===== config.mk =====
export PLATFORM = ihp-sg13g2
export DESIGN_NAME = demux_1x4_rr_scheduler_flat
export DESIGN_NICKNAME = d
export VERILOG_FILES = /design/src/rtl/demux_1x4_rr_scheduler_if.sv /design/src/rtl/demux_1x4_rr_scheduler.sv /design/src/flat_wrapper.sv
export SDC_FILE = /design/constraint.sdc
export NUM_CORES = 1
export LEC_CHECK = 0
export BUFFER_PORTS_ARGS = -buffer_cell sg13g2_buf_2
export CAP_MARGIN = 20
export CORE_MARGIN = 20
export CORE_UTILIZATION = 55
export CTS_CLUSTER_DIAMETER = 150
export DETAILED_ROUTE_END_ITERATION = 12
export HOLD_SLACK_MARGIN = 0.06
export PLACE_DENSITY = 0.95
export SETUP_SLACK_MARGIN = 0.3
export SLEW_MARGIN = 10
export SYNTH_ARGS = -nofsm -noshare
export SYNTH_HDL_FRONTEND = slang
export SYNTH_SLANG_ARGS = --single-unit

===== constraint.sdc =====
create_clock -name clk -period 3.2 [get_ports clk]
set_input_delay 0.8 -clock clk [delete_from_list [all_inputs] [get_ports clk]]
set_output_delay 0.8 -clock clk [all_outputs]
set_load 0.05 [all_outputs]

===== src/rtl/demux_1x4_rr_scheduler_if.sv =====
// Handshake bundle between the 1x4 round-robin scheduler and its environment.
// The master side drives the upstream word and downstream readies; the slave side is the scheduler.
interface demux_1x4_rr_scheduler_if #(
    parameter int DATA_W = 8,
    parameter int CNT_W  = 16
);
    logic              en;
    logic [3:0]        chan_en;
    logic              in_valid;
    logic [DATA_W-1:0] in_data;
    logic              in_ready;
    logic              s0;
    logic              s1;
    logic [3:0]        out_valid;
    logic [DATA_W-1:0] out_data;
    logic [3:0]        out_ready;
    logic [CNT_W-1:0]  dlv_count;

    modport master (
        output en, chan_en, in_valid, in_data, out_ready,
        input  in_ready, s0, s1, out_valid, out_data, dlv_count
    );

    modport slave (
        input  en, chan_en, in_valid, in_data, out_ready,
        output in_ready, s0, s1, out_valid, out_data, dlv_count
    );
endinterface


===== src/rtl/demux_1x4_rr_scheduler.sv =====
// Round-robin scheduler for a 1x4 demux: holds one word and steers it to the next
// enabled channel in cyclic order, honouring per-channel ready backpressure.
//
//  state | meaning
//  EMPTY | no word held, out_valid all zero, s1/s0 keep last target
//  HOLD  | word held in out_data, presented on channel sel until that channel is ready
module demux_1x4_rr_scheduler #(
    parameter int DATA_W = 8,
    parameter int CNT_W  = 16
) (
    input  logic                      clk,
    input  logic                      rst,
    demux_1x4_rr_scheduler_if.slave   bus
);
    typedef enum logic {EMPTY = 1'b0, HOLD = 1'b1} state_t;

    state_t            state_q, state_d;
    logic [1:0]        ptr_q, ptr_d;
    logic [1:0]        sel_q, sel_d;
    logic [DATA_W-1:0] data_q, data_d;
    logic [CNT_W-1:0]  cnt_q, cnt_d;

    logic              deliver;
    logic              accept;
    logic              in_ready;
    logic [1:0]        start;
    logic [2:0]        tgt;

    // Returns {found, index} of the first enabled channel at or after start, cyclically.
    function automatic logic [2:0] find_tgt(input logic [1:0] st, input logic [3:0] mask);
        logic [2:0] r;
        logic [1:0] idx;
        r = '0;
        for (int k = 3; k >= 0; k--) begin
            idx = st + 2'(k);
            if (mask[idx]) r = {1'b1, idx};
        end
        return r;
    endfunction

    always_comb begin
        deliver  = (state_q == HOLD) && bus.out_ready[sel_q];
        start    = deliver ? (sel_q + 2'd1) : ptr_q;
        tgt      = find_tgt(start, bus.chan_en);
        in_ready = !rst && bus.en && tgt[2] && ((state_q == EMPTY) || deliver);
        accept   = bus.in_valid && in_ready;
    end

    always_comb begin
        state_d = state_q;
        ptr_d   = ptr_q;
        sel_d   = sel_q;
        data_d  = data_q;
        cnt_d   = cnt_q;
        if (deliver) begin
            ptr_d   = sel_q + 2'd1;
            cnt_d   = cnt_q + CNT_W'(1);
            state_d = EMPTY;
        end
        if (accept) begin
            state_d = HOLD;
            data_d  = bus.in_data;
            sel_d   = tgt[1:0];
        end
    end

    always_ff @(posedge clk or posedge rst) begin
        if (rst) begin
            state_q <= EMPTY;
            ptr_q   <= '0;
            sel_q   <= '0;
            data_q  <= '0;
            cnt_q   <= '0;
        end else begin
            state_q <= state_d;
            ptr_q   <= ptr_d;
            sel_q   <= sel_d;
            data_q  <= data_d;
            cnt_q   <= cnt_d;
        end
    end

    assign bus.in_ready  = in_ready;
    assign bus.out_valid = (state_q == HOLD) ? (4'b0001 << sel_q) : 4'b0000;
    assign bus.out_data  = data_q;
    assign bus.s0        = sel_q[0];
    assign bus.s1        = sel_q[1];
    assign bus.dlv_count = cnt_q;
endmodule


===== src/flat_wrapper.sv =====
// flat-port wrapper written by rule: the top's interface ports become plain ports
module demux_1x4_rr_scheduler_flat 
#(
    parameter int DATA_W = 8,
    parameter int CNT_W  = 16
)
  (clk, rst, bus_en, bus_chan_en, bus_in_valid, bus_in_data, bus_out_ready, bus_in_ready, bus_s0, bus_s1, bus_out_valid, bus_out_data, bus_dlv_count);
  demux_1x4_rr_scheduler_if #(.DATA_W(DATA_W), .CNT_W(CNT_W)) bus_i ();
  input  logic clk;
  input  logic rst;
  input wire logic [$bits(bus_i.en)-1:0] bus_en;
  input wire logic [$bits(bus_i.chan_en)-1:0] bus_chan_en;
  input wire logic [$bits(bus_i.in_valid)-1:0] bus_in_valid;
  input wire logic [$bits(bus_i.in_data)-1:0] bus_in_data;
  input wire logic [$bits(bus_i.out_ready)-1:0] bus_out_ready;
  output wire logic [$bits(bus_i.in_ready)-1:0] bus_in_ready;
  output wire logic [$bits(bus_i.s0)-1:0] bus_s0;
  output wire logic [$bits(bus_i.s1)-1:0] bus_s1;
  output wire logic [$bits(bus_i.out_valid)-1:0] bus_out_valid;
  output wire logic [$bits(bus_i.out_data)-1:0] bus_out_data;
  output wire logic [$bits(bus_i.dlv_count)-1:0] bus_dlv_count;
  assign bus_i.en = bus_en;
  assign bus_i.chan_en = bus_chan_en;
  assign bus_i.in_valid = bus_in_valid;
  assign bus_i.in_data = bus_in_data;
  assign bus_i.out_ready = bus_out_ready;
  assign bus_in_ready = bus_i.in_ready;
  assign bus_s0 = bus_i.s0;
  assign bus_s1 = bus_i.s1;
  assign bus_out_valid = bus_i.out_valid;
  assign bus_out_data = bus_i.out_data;
  assign bus_dlv_count = bus_i.dlv_count;
  demux_1x4_rr_scheduler #(.DATA_W(DATA_W), .CNT_W(CNT_W)) u_core (.clk(clk), .rst(rst), .bus(bus_i));
endmodule

==> results of run 1 <==
cells in the mapped netlist (2+ instances only):
| cell type | count |
|---|---|
| nor2_1 | 5 |
| nand2b_1 | 4 |
| nand2_1 | 7 |
| and2_1 | 6 |
| xor2_1 | 3 |
| dfrbpq_1 | 29 |
| a22oi_1 | 2 |
| and4_1 | 2 |
| nor2b_1 | 4 |
| mux2_1 | 8 |
| inv_1 | 11 |
| a221oi_1 | 3 |
| o21ai_1 | 3 |
| nand4_1 | 3 |
| or2_1 | 2 |
| nand3_1 | 7 |
| and3_1 | 2 |
| xnor2_1 | 14 |
| mux2_2 | 5 |
| a21oi_1 | 5 |
cell families after synthesis:
kind of cell    after synthesis  synth area share
compound gates               14            0.0563
xor+xnor                     17            0.0923
buf+inv                      16            0.0597
flops                        29             0.531
mux                          13            0.0916
simple gates                 47             0.169
critical path, stage by stage:
cell and delay (ns):
buf_2 0.06, mux2_2 0.15, nand2b_1 0.11, and3_1 0.11, buf_2 0.14
layout make-up:
type,count,share of cell area
inverter,11,0.0189
multi-input combinational,91,0.345
clock buffer,9,0.0258
clock inverter,3,0.00515
timing repair buffer,56,0.157
sequential,29,0.448
stage by stage:
stage	worst slack, ns	hold WS (ns)	cell area, sq um
floorplan	1.16	0.369	2670
global placement	1.02	0.269	3070
detailed placement	0.880	0.270	3070
CTS	1.02	0.283	3170
global route	0.962	0.298	3170
finish	1.03	0.280	3170
worst paths after layout:
path                                             to  slack (ns)
min in group asynchronous    u_core.bus.out_data[4]        0.89
setup reg to reg           u_core.bus.dlv_count[12]        1.38
hold reg to reg            u_core.bus.dlv_count[15]        0.28
setup / recovery                       bus_in_ready        1.03
hold / removal             u_core.bus.dlv_count[15]        0.28
max in group asynchronous   u_core.bus.dlv_count[4]        1.85
power breakdown:
| group | switching, mW | total [mW] | internal [mW] |
|---|---|---|---|
| clock network | 0.0792 | 0.137 | 0.0577 |
| logic | 0.266 | 0.421 | 0.156 |
| registers | 0.0502 | 0.664 | 0.614 |
| total | 0.395 | 1.22 | 0.827 |
routing by layer:
metal	vias up	track usage
Metal3	26	0.0857
Metal1	611	-
Metal2	564	0.177
Metal5	-	0
Metal4	0	0
sequential cells by signal, summed over array words and instances, names as in the netlist:
register,flops
u_core.bus.out_data,8
u_core.state_q,1
u_core.bus.dlv_count,16
u_core.sel_q,2
u_core.ptr_q,2
==> flow_summary.yaml, run 1 <==
route:
  vias: 1201
  wl_metal4_um: 97
  top_layer_used: "Metal4"
  drtPass1Iterations: 4
  routedWlPerCell_um: 26.7
  vias_per_cell: 6.04
  drc: 0
  drt_iter0_markers: 62
  finalWirelength_mm: 5.31
  wl_metal2_mm: 3.11
  ant_nets: 0
  dr_wl_metal3_mm: 2.10
setup_path:
  r2r_cells: 6
  cp-startpoint: "bus_out_ready[3]"
  crit_type: "in2out"
  critPathRequiredTime_ns: 2.40
  critPathLaunchType: "input pin"
  r2r_start: "u_core.sel_q[0]"
  crit_arrival_ns: 1.37
  critPathMaxFanout: 4
  end_kind: "output port"
cells_and_area:
  nFillCells: 184
  area_growth_pct: 18.5
  instances_no_fill: 199
  final_layout_size_suffix_gt1_frac: 0.332
  antenna_cells: 0
  final_nets: 218
  utilization: 0.714
  layout_common_cells: "59 x buf_2, 29 x dfrbpq_1, 14 x inv_1, 14 x xnor2_1, 8 x mux2_1"
  final_common_cell: "buf_2"
  seq_area_sq_um: 1420
  multi_input_area_sq_um: 1090
floorplanning:
  n_tap_cell: 0
  dieWidth_um: 110
  dieArea_sq_um: 12000
  ios: 51
  rows: 17
  initial_core_util: 0.602
  die_h_um: 110
  core_area_sq_um: 4440
cts:
  cts_sinks: 29
  cts.clk_slew.worst_paths_ns: 0.04
  clk_path_buf_depth: 2
  clockRootBuffer: "buf_2"
  postCtsHoldBufs: 0
  postCtsSetupRepairBufs: 0
  cts_resized: 0
  htreeDepth: 3
  cts_tree: "built"
  cts_buffers: 9
  worstSkewPairLatency_ns: 0.23
sta:
  relSlewSlack: 0.865
  drv_fanout: 0
  final-setup-viol-count: 0
  tns_ns: 0
  final.min_clock_period_ns: 2.17
  finClkSkew_ns: 0.00572
  rsz0062_at_grt: "no"
  clock.fmax_ghz: 0.460
  post-route-period-util: 0.679
  hold_viol_final: 0
  final_max_slew_viol_count: 0
  tightest_slew_ns: 0.339
power:
  peakVddDrop_uv: 2830
  p_leak_nw: 104
  p_total_mw: 1.22
  cellPowerDensity_nw_per_um2: 386
global_route:
  grt_first_pass_wirelength_mm: 8.20
  antenna_found_initial: 0
  grt_remaining_overflow: 0
  grt_max_degree: 9
  grt_usage: 0.0627
  grt_pass1_vias: 1175
logic_synthesis:
  syn_nets: 156
  netlist.top_cell.by_area: "dfrbpq_1"
  yosysWarnings: 1
  ys_types: 31
  synth.ff_latch_count: 29
  yosysTopAreaCellShare: 0.531
  synthesis.area_sq_um: 2670
  yosysSeqAreaShare: 0.531
  synth.area.top_cells: "dfrbpq_1 53%, xnor2_1 7.6%, mux2_1 5.4%"
  avgSynthCellArea_sq_um: 19.7
  synthFlopType: "dfrbpq_1"
  syn_inst: 136
worst_hold_path:
  whs_path_depth: 1
  min_path_type: "reg2reg"
  hold_start: "u_core.bus.dlv_count[15]"
placed_design:
  place.gp.congestion: 0.531
  hpwl_mm: 4.39
  portBuffers: 50
  dp_cells: 187
run_status:
  status: "completed"
flow_run:
  max_cap_violations: 0
Power figures use the tool's default switching activity.
==> run 2: changes to the inputs <==
Settings changed: CORE_UTILIZATION 55 to 46, PLACE_DENSITY 0.95 to 0.85.
Clock period 3.2 ns to 1.85 ns, I/O delays scaled along.
==> run 2 against run 1 <==
Compared with the run above: sequential power increased by 73%; utilization shrank 11 points; critical path depth unchanged.
==> flow_summary.yaml, run 2 (same netlist as run 1, synthesis figures left out) <==
run_status:
  status: "completed"
sta:
  final_max_slew_viol_count: 0
  clock.fmax_ghz: 0.663
  tns_ns: 0
  finClkSkew_ns: 0.00807
  post-route-period-util: 0.815
  tightest_slew_ns: 0.223
  fin_ws_ns: 0.342
  holdWs_ns: 0.281
  final.min_clock_period_ns: 1.51
  final-setup-viol-count: 0
  rsz0062_at_grt: "no"
  drv_fanout: 0
  hold_viol_final: 0
  relSlewSlack: 0.911
global_route:
  grt_max_degree: 9
  grt_usage: 0.0526
  grt_first_pass_wirelength_mm: 7.73
  grt_remaining_overflow: 0
  grt_pass1_vias: 1187
  antenna_found_initial: 0
cells_and_area:
  layout_common_cells: "52 x buf_2, 27 x dfrbpq_1, 14 x inv_1, 14 x xnor2_1, 10 x buf_1"
  final_nets: 221
  largest_reg_flops: 16
  antenna_cells: 0
  nFillCells: 287
  fin_area_sq_um: 3270
  final_common_cell: "buf_2"
  area_growth_pct: 22.3
  instances_no_fill: 205
  final_layout_size_suffix_gt1_frac: 0.346
  utilization: 0.600
floorplanning:
  n_tap_cell: 0
  die_h_um: 116
  dieArea_sq_um: 13500
  initial_core_util: 0.491
  dieWidth_um: 116
  core_area_sq_um: 5450
  rows: 19
  ios: 51
power:
  p_total_mw: 2.24
  peakVddDrop_uv: 20100
  p_seq_frac: 0.514
  p_sw_mw: 0.696
  p_int_mw: 1.54
  p_leak_nw: 156
  p_sw_frac: 0.311
  cellPowerDensity_nw_per_um2: 685
  combPwrFrac: 0.327
  clock_power_share: 0.159
setup_path:
  critPathMaxFanout: 4
  end_kind: "output port"
  r2r_slack_ns: 0.46
  crit_type: "in2out"
  cp-startpoint: "bus_out_ready[1]"
  endpoint: "bus_in_ready"
  r2r_end: "u_core.bus.dlv_count[15]"
  critPathLaunchType: "input pin"
  crit_arrival_ns: 1.05
  r2r_cells: 7
  r2r_start: "u_core.sel_q[0]"
  critPathRequiredTime_ns: 1.39
cts:
  worstSkewPairLatency_ns: 0.21
  cts.clk_slew.worst_paths_ns: 0.03
  cts_buffers: 9
  postCtsHoldBufs: 0
  cts_sinks: 29
  clk_path_buf_depth: 2
  htreeDepth: 3
  cts_tree: "built"
  clockRootBuffer: "buf_4"
worst_hold_path:
  min_path_type: "reg2reg"
placed_design:
  place.gp.congestion: 0.578
  portBuffers: 50
  dp_slack_ns: 0.193
  dp_cells: 188
  hpwl_mm: 3.94
  placed_area_sq_um: 3080
route:
  vias: 1122
  ant_nets: 0
  dr_wl_metal3_mm: 2.29
  wl_metal4_um: 118
  top_layer_used: "Metal4"
  wl_metal2_mm: 2.58
  drt_iter0_markers: 74
  drtPass1Iterations: 4
  drc: 0
  vias_per_cell: 5.47
  routedWlPerCell_um: 24.3
  finalWirelength_mm: 4.99
flow_run:
  max_cap_violations: 0
==> run 2: cell type report <==
type                            count  area, sq um  share of cell area
Clock buffer                       12          152              0.0466
Clock inverter                      3         16.3             0.00499
Inverter                           11         59.9              0.0183
Multi-Input combinational cell     91         1090               0.335
Sequential cell                    29         1420               0.436
Timing Repair Buffer               59          523               0.160
==> run 2: power by group through the flow <==
stage	Sequential [mW]	Combinational [mW]	Clock, mW
global route	1.17	0.786	0.386
CTS	1.15	0.729	0.364
floorplan	1.36	0.368	0
detailed placement	1.16	0.725	0
finish	1.15	0.732	0.357
global placement	1.16	0.714	0
==> run 2: worst max-delay path, cell delays in order <==
cell	delay, ns
buf_2	0.06
mux2_2	0.15
nand2b_1	0.12
and3_2	0.12
buf_2	0.13
==> run 2: worst min-delay path by stage <==
stage	start	end	slack, ns	cells past startpoint
finish	u_core.bus.dlv_count[15]	u_core.bus.dlv_count[15]	0.28	1
floorplan	u_core.ptr_q[0]	u_core.ptr_q[0]	0.37	3
detailed placement	u_core.bus.dlv_count[15]	u_core.bus.dlv_count[15]	0.27	1
global route	u_core.bus.dlv_count[15]	u_core.bus.dlv_count[15]	0.30	1
global placement	u_core.bus.dlv_count[15]	u_core.bus.dlv_count[15]	0.27	1
CTS	u_core.bus.dlv_count[15]	u_core.bus.dlv_count[15]	0.28	1
==> run 2: what timing repair did <==
action                                  4_1_cts  5_1_grt
endpoints found under the setup margin        0        2
resized for setup                             0        0
setup buffers                                 0        2
==> run 2: layer usage <==
layer   vias to the layer above  GRT usage
Metal5                        -          0
Metal4                        0          0
Metal3                       27     0.0898
Metal2                      473      0.125
Metal1                      622          -
==> run 3: changes to the inputs <==
Settings changed: ABC_AREA set to 1, CORE_UTILIZATION 46 to 52, PLACE_DENSITY 0.85 to 0.9.
Clock period 1.85 ns to 1.41 ns, I/O delays scaled along.
==> run 3 against run 2 <==
Compared with the run above: the run now ends with setup timing unresolved; global-route usage grew 2.7 points; clock-buffer cell count rose by 1; cell area grew 31%; largest power group is now combinational logic; critical path type is now reg2reg.
==> flow_summary.yaml, run 3 <==
run_status:
  status: "complete, but fails checks"
  failed_checks: "setup timing"
cts:
  htreeDepth: 3
  clk_path_buf_depth: 2
  clockRootBuffer: "buf_4"
  worstSkewPairLatency_ns: 0.22
  cts_sinks: 29
  cts_buffers: 9
  cts.clk_slew.worst_paths_ns: 0.04
  cts_tree: "built"
setup_path:
  r2r_start: "u_core.sel_q[0]"
  crit_chain: "inv_2, nand2_2, nor2b_2, nor2_2, nand2_2, buf_2, buf_1, nand3_1, nand2_2, nand2_1, nand3_1, buf_1, nand3b_1, nand2_2, nand2_2, o21ai_1"
  cpPeakStageDelay_ns: 0.24
  endpoint: "u_core.sel_q[1]"
  r2r_end: "u_core.sel_q[1]"
  crit_family: "simple AND/OR/NAND/NOR gates"
  crit_type: "reg2reg"
  path_buf_inv: 4
  crit_arrival_ns: 1.65
  r2r_cells: 16
  cp-startpoint: "u_core.sel_q[0]"
  end_kind: "flip-flop"
  critPathLaunchType: "flip-flop"
  path_depth: 16
  crit_top_cell: "nand2_2"
  slowest_stage: "dfrbpq_2"
  critPathMaxFanout: 7
  r2r_slack_ns: -0.17
  critPathRequiredTime_ns: 1.48
cells_and_area:
  multi_input_area_sq_um: 1400
  final_layout_size_suffix_gt1_frac: 0.503
  area_growth_pct: 52.8
  instances_no_fill: 300
  layout_common_cells: "55 x buf_2, 51 x buf_1, 30 x nand2_2"
  final_nets: 315
  nFillCells: 146
  antenna_cells: 0
  largest_reg_flops: 16
  seq_area_sq_um: 1430
  final_common_cell: "buf_2"
route:
  dr_wl_metal3_mm: 2.89
  ant_nets: 0
  wl_metal4_um: 601
  wl_metal2_mm: 4.61
  drt_iter0_markers: 137
  drc: 0
  vias_per_cell: 5.74
  routedWlPerCell_um: 27.0
  drtPass1Iterations: 4
  finalWirelength_mm: 8.11
  vias: 1723
worst_hold_path:
  min_path_type: "reg2reg"
sta:
  finClkSkew_ns: 0.00854
  post-route-period-util: 1.12
  tns_ns: -0.464
  relSlewSlack: 0.907
  drv_fanout: 0
  final_max_slew_viol_count: 0
  final-setup-viol-count: 6
  rsz0062_at_grt: "yes"
  clock.fmax_ghz: 0.634
  holdWs_ns: 0.278
  final.min_clock_period_ns: 1.58
  fin_ws_ns: -0.167
  hold_viol_final: 0
  tightest_slew_ns: 0.233
global_route:
  grt_first_pass_wirelength_mm: 11.0
  grt_pass1_vias: 1596
  antenna_found_initial: 0
  grt_max_degree: 9
  grt_usage: 0.0798
  grt_remaining_overflow: 0
logic_synthesis:
  synthesis.area_sq_um: 2800
  yosysTopAreaCellShare: 0.507
  ys_types: 24
  synth_compound_area_frac: 0.0142
  synth_commonest_cells: "29 x dfrbpq_1, 29 x nand2_1, 18 x inv_1"
  avgSynthCellArea_sq_um: 16.3
  yosysWarnings: 1
  netlist.top_cell.by_area: "dfrbpq_1"
  synth_xor_area_frac: 0.0829
  synth.area.top_cells: "dfrbpq_1 51%, nand2_1 7.5%, xnor2_1 5.7%"
  synth-simple-area-share: 0.295
  yosysSeqAreaShare: 0.507
  synth.ff_latch_count: 29
  syn_inst: 172
  synthFlopType: "dfrbpq_1"
  syn_nets: 192
  synth_comb_area_leader: "simple AND/OR/NAND/NOR gates"
  synth.mux.area_fraction: 0.0518
floorplanning:
  n_tap_cell: 0
  dieWidth_um: 113
  ios: 51
  die_h_um: 113
  core_area_sq_um: 4960
  dieArea_sq_um: 12900
  rows: 18
  initial_core_util: 0.564
power:
  p_leak_nw: 88.0
  cellPowerDensity_nw_per_um2: 893
  peakVddDrop_uv: 7460
placed_design:
  dp_slack_ns: -0.0896
  portBuffers: 50
  dp_cells: 238
  hpwl_mm: 4.54
  place.gp.congestion: 0.502
flow_run:
  max_cap_violations: 0
[run 3: cell count changes after synthesis, moves of 5 or more]
cell and change:
nand2_2 +13, nand3_1 +6, inv_1 +7, and2_1 -6, nand2_1 +22, nor2_2 +6, mux2_2 -5, nor2_1 +10
[run 3: how the worst min path moves through the flow]
stage	start	end	slack, ns	depth (start not counted)
2_1_floorplan	u_core.ptr_q[1]	u_core.ptr_q[1]	0.31	2
3_3_place_gp	u_core.bus.dlv_count[15]	u_core.bus.dlv_count[15]	0.27	1
3_5_place_dp	u_core.bus.dlv_count[15]	u_core.bus.dlv_count[15]	0.28	1
4_1_cts	u_core.bus.dlv_count[15]	u_core.bus.dlv_count[15]	0.29	1
5_1_grt	u_core.bus.dlv_count[15]	u_core.bus.dlv_count[15]	0.30	1
6_report	u_core.bus.dlv_count[15]	u_core.bus.dlv_count[15]	0.28	1
[run 3: power breakdown]
| group | total, mW | internal (mW) | switching [mW] |
|---|---|---|---|
| logic | 1.80 | 0.720 | 1.08 |
| clock network | 0.497 | 0.272 | 0.225 |
| registers | 1.52 | 1.40 | 0.128 |
| total | 3.82 | 2.39 | 1.44 |
[run 3: layout make-up]
class | instances | area share
inverter | 21 | 0.0356
timing repair buffer | 114 | 0.262
clock buffer | 13 | 0.0373
multi-input combinational | 120 | 0.326
clock inverter | 3 | 0.00381
sequential | 29 | 0.335
[run 3: cell families after synthesis]
| kind of cell | Yosys count |
|---|---|
| and+or+nand+nor | 92 |
| DFF | 29 |
| buffers and inverters | 23 |
| xor gates and xnor gates | 16 |
| muxes | 8 |
| AOI/OAI and AO/OA | 4 |
[run 3: metal layers]
| metal | track usage | vias up | part of all wire |
|---|---|---|---|
| Metal4 | 0 | 0 | 0.074 |
| Metal5 | 0 | - | 0 |
| Metal1 | - | 817 | - |
| Metal3 | 0.103 | 95 | 0.36 |
| Metal2 | 0.233 | 811 | 0.57 |
[run 3: through the flow]
step / utilization / cell area [sq um] / power (mW)
2_1_floorplan: - / 2900 / 2.45
3_3_place_gp: 0.694 / 3450 / 2.79
3_5_place_dp: 0.694 / 3450 / 2.83
4_1_cts: 0.826 / 4100 / 3.55
5_1_grt: 0.863 / 4280 / 4.01
6_report: 0.863 / 4280 / 3.82
[run 3: worst register-to-register path: stages (launching register included)]
cell	delay (ns)
dfrbpq_2	0.24
inv_2	0.05
nand2_2	0.06
nor2b_2	0.06
nor2_2	0.04
nand2_2	0.05
buf_2	0.09
buf_1	0.06
nand3_1	0.12
nand2_2	0.11
nand2_1	0.09
nand3_1	0.08
buf_1	0.09
nand3b_1	0.10
nand2_2	0.05
nand2_2	0.06
o21ai_1	0.08
[run 3: timing repair]
action,CTS,global route
hold buffers,0,0
endpoints found under the setup margin,29,32
setup buffers,32,14
pin swaps,17,11
gates resized for setup,43,22
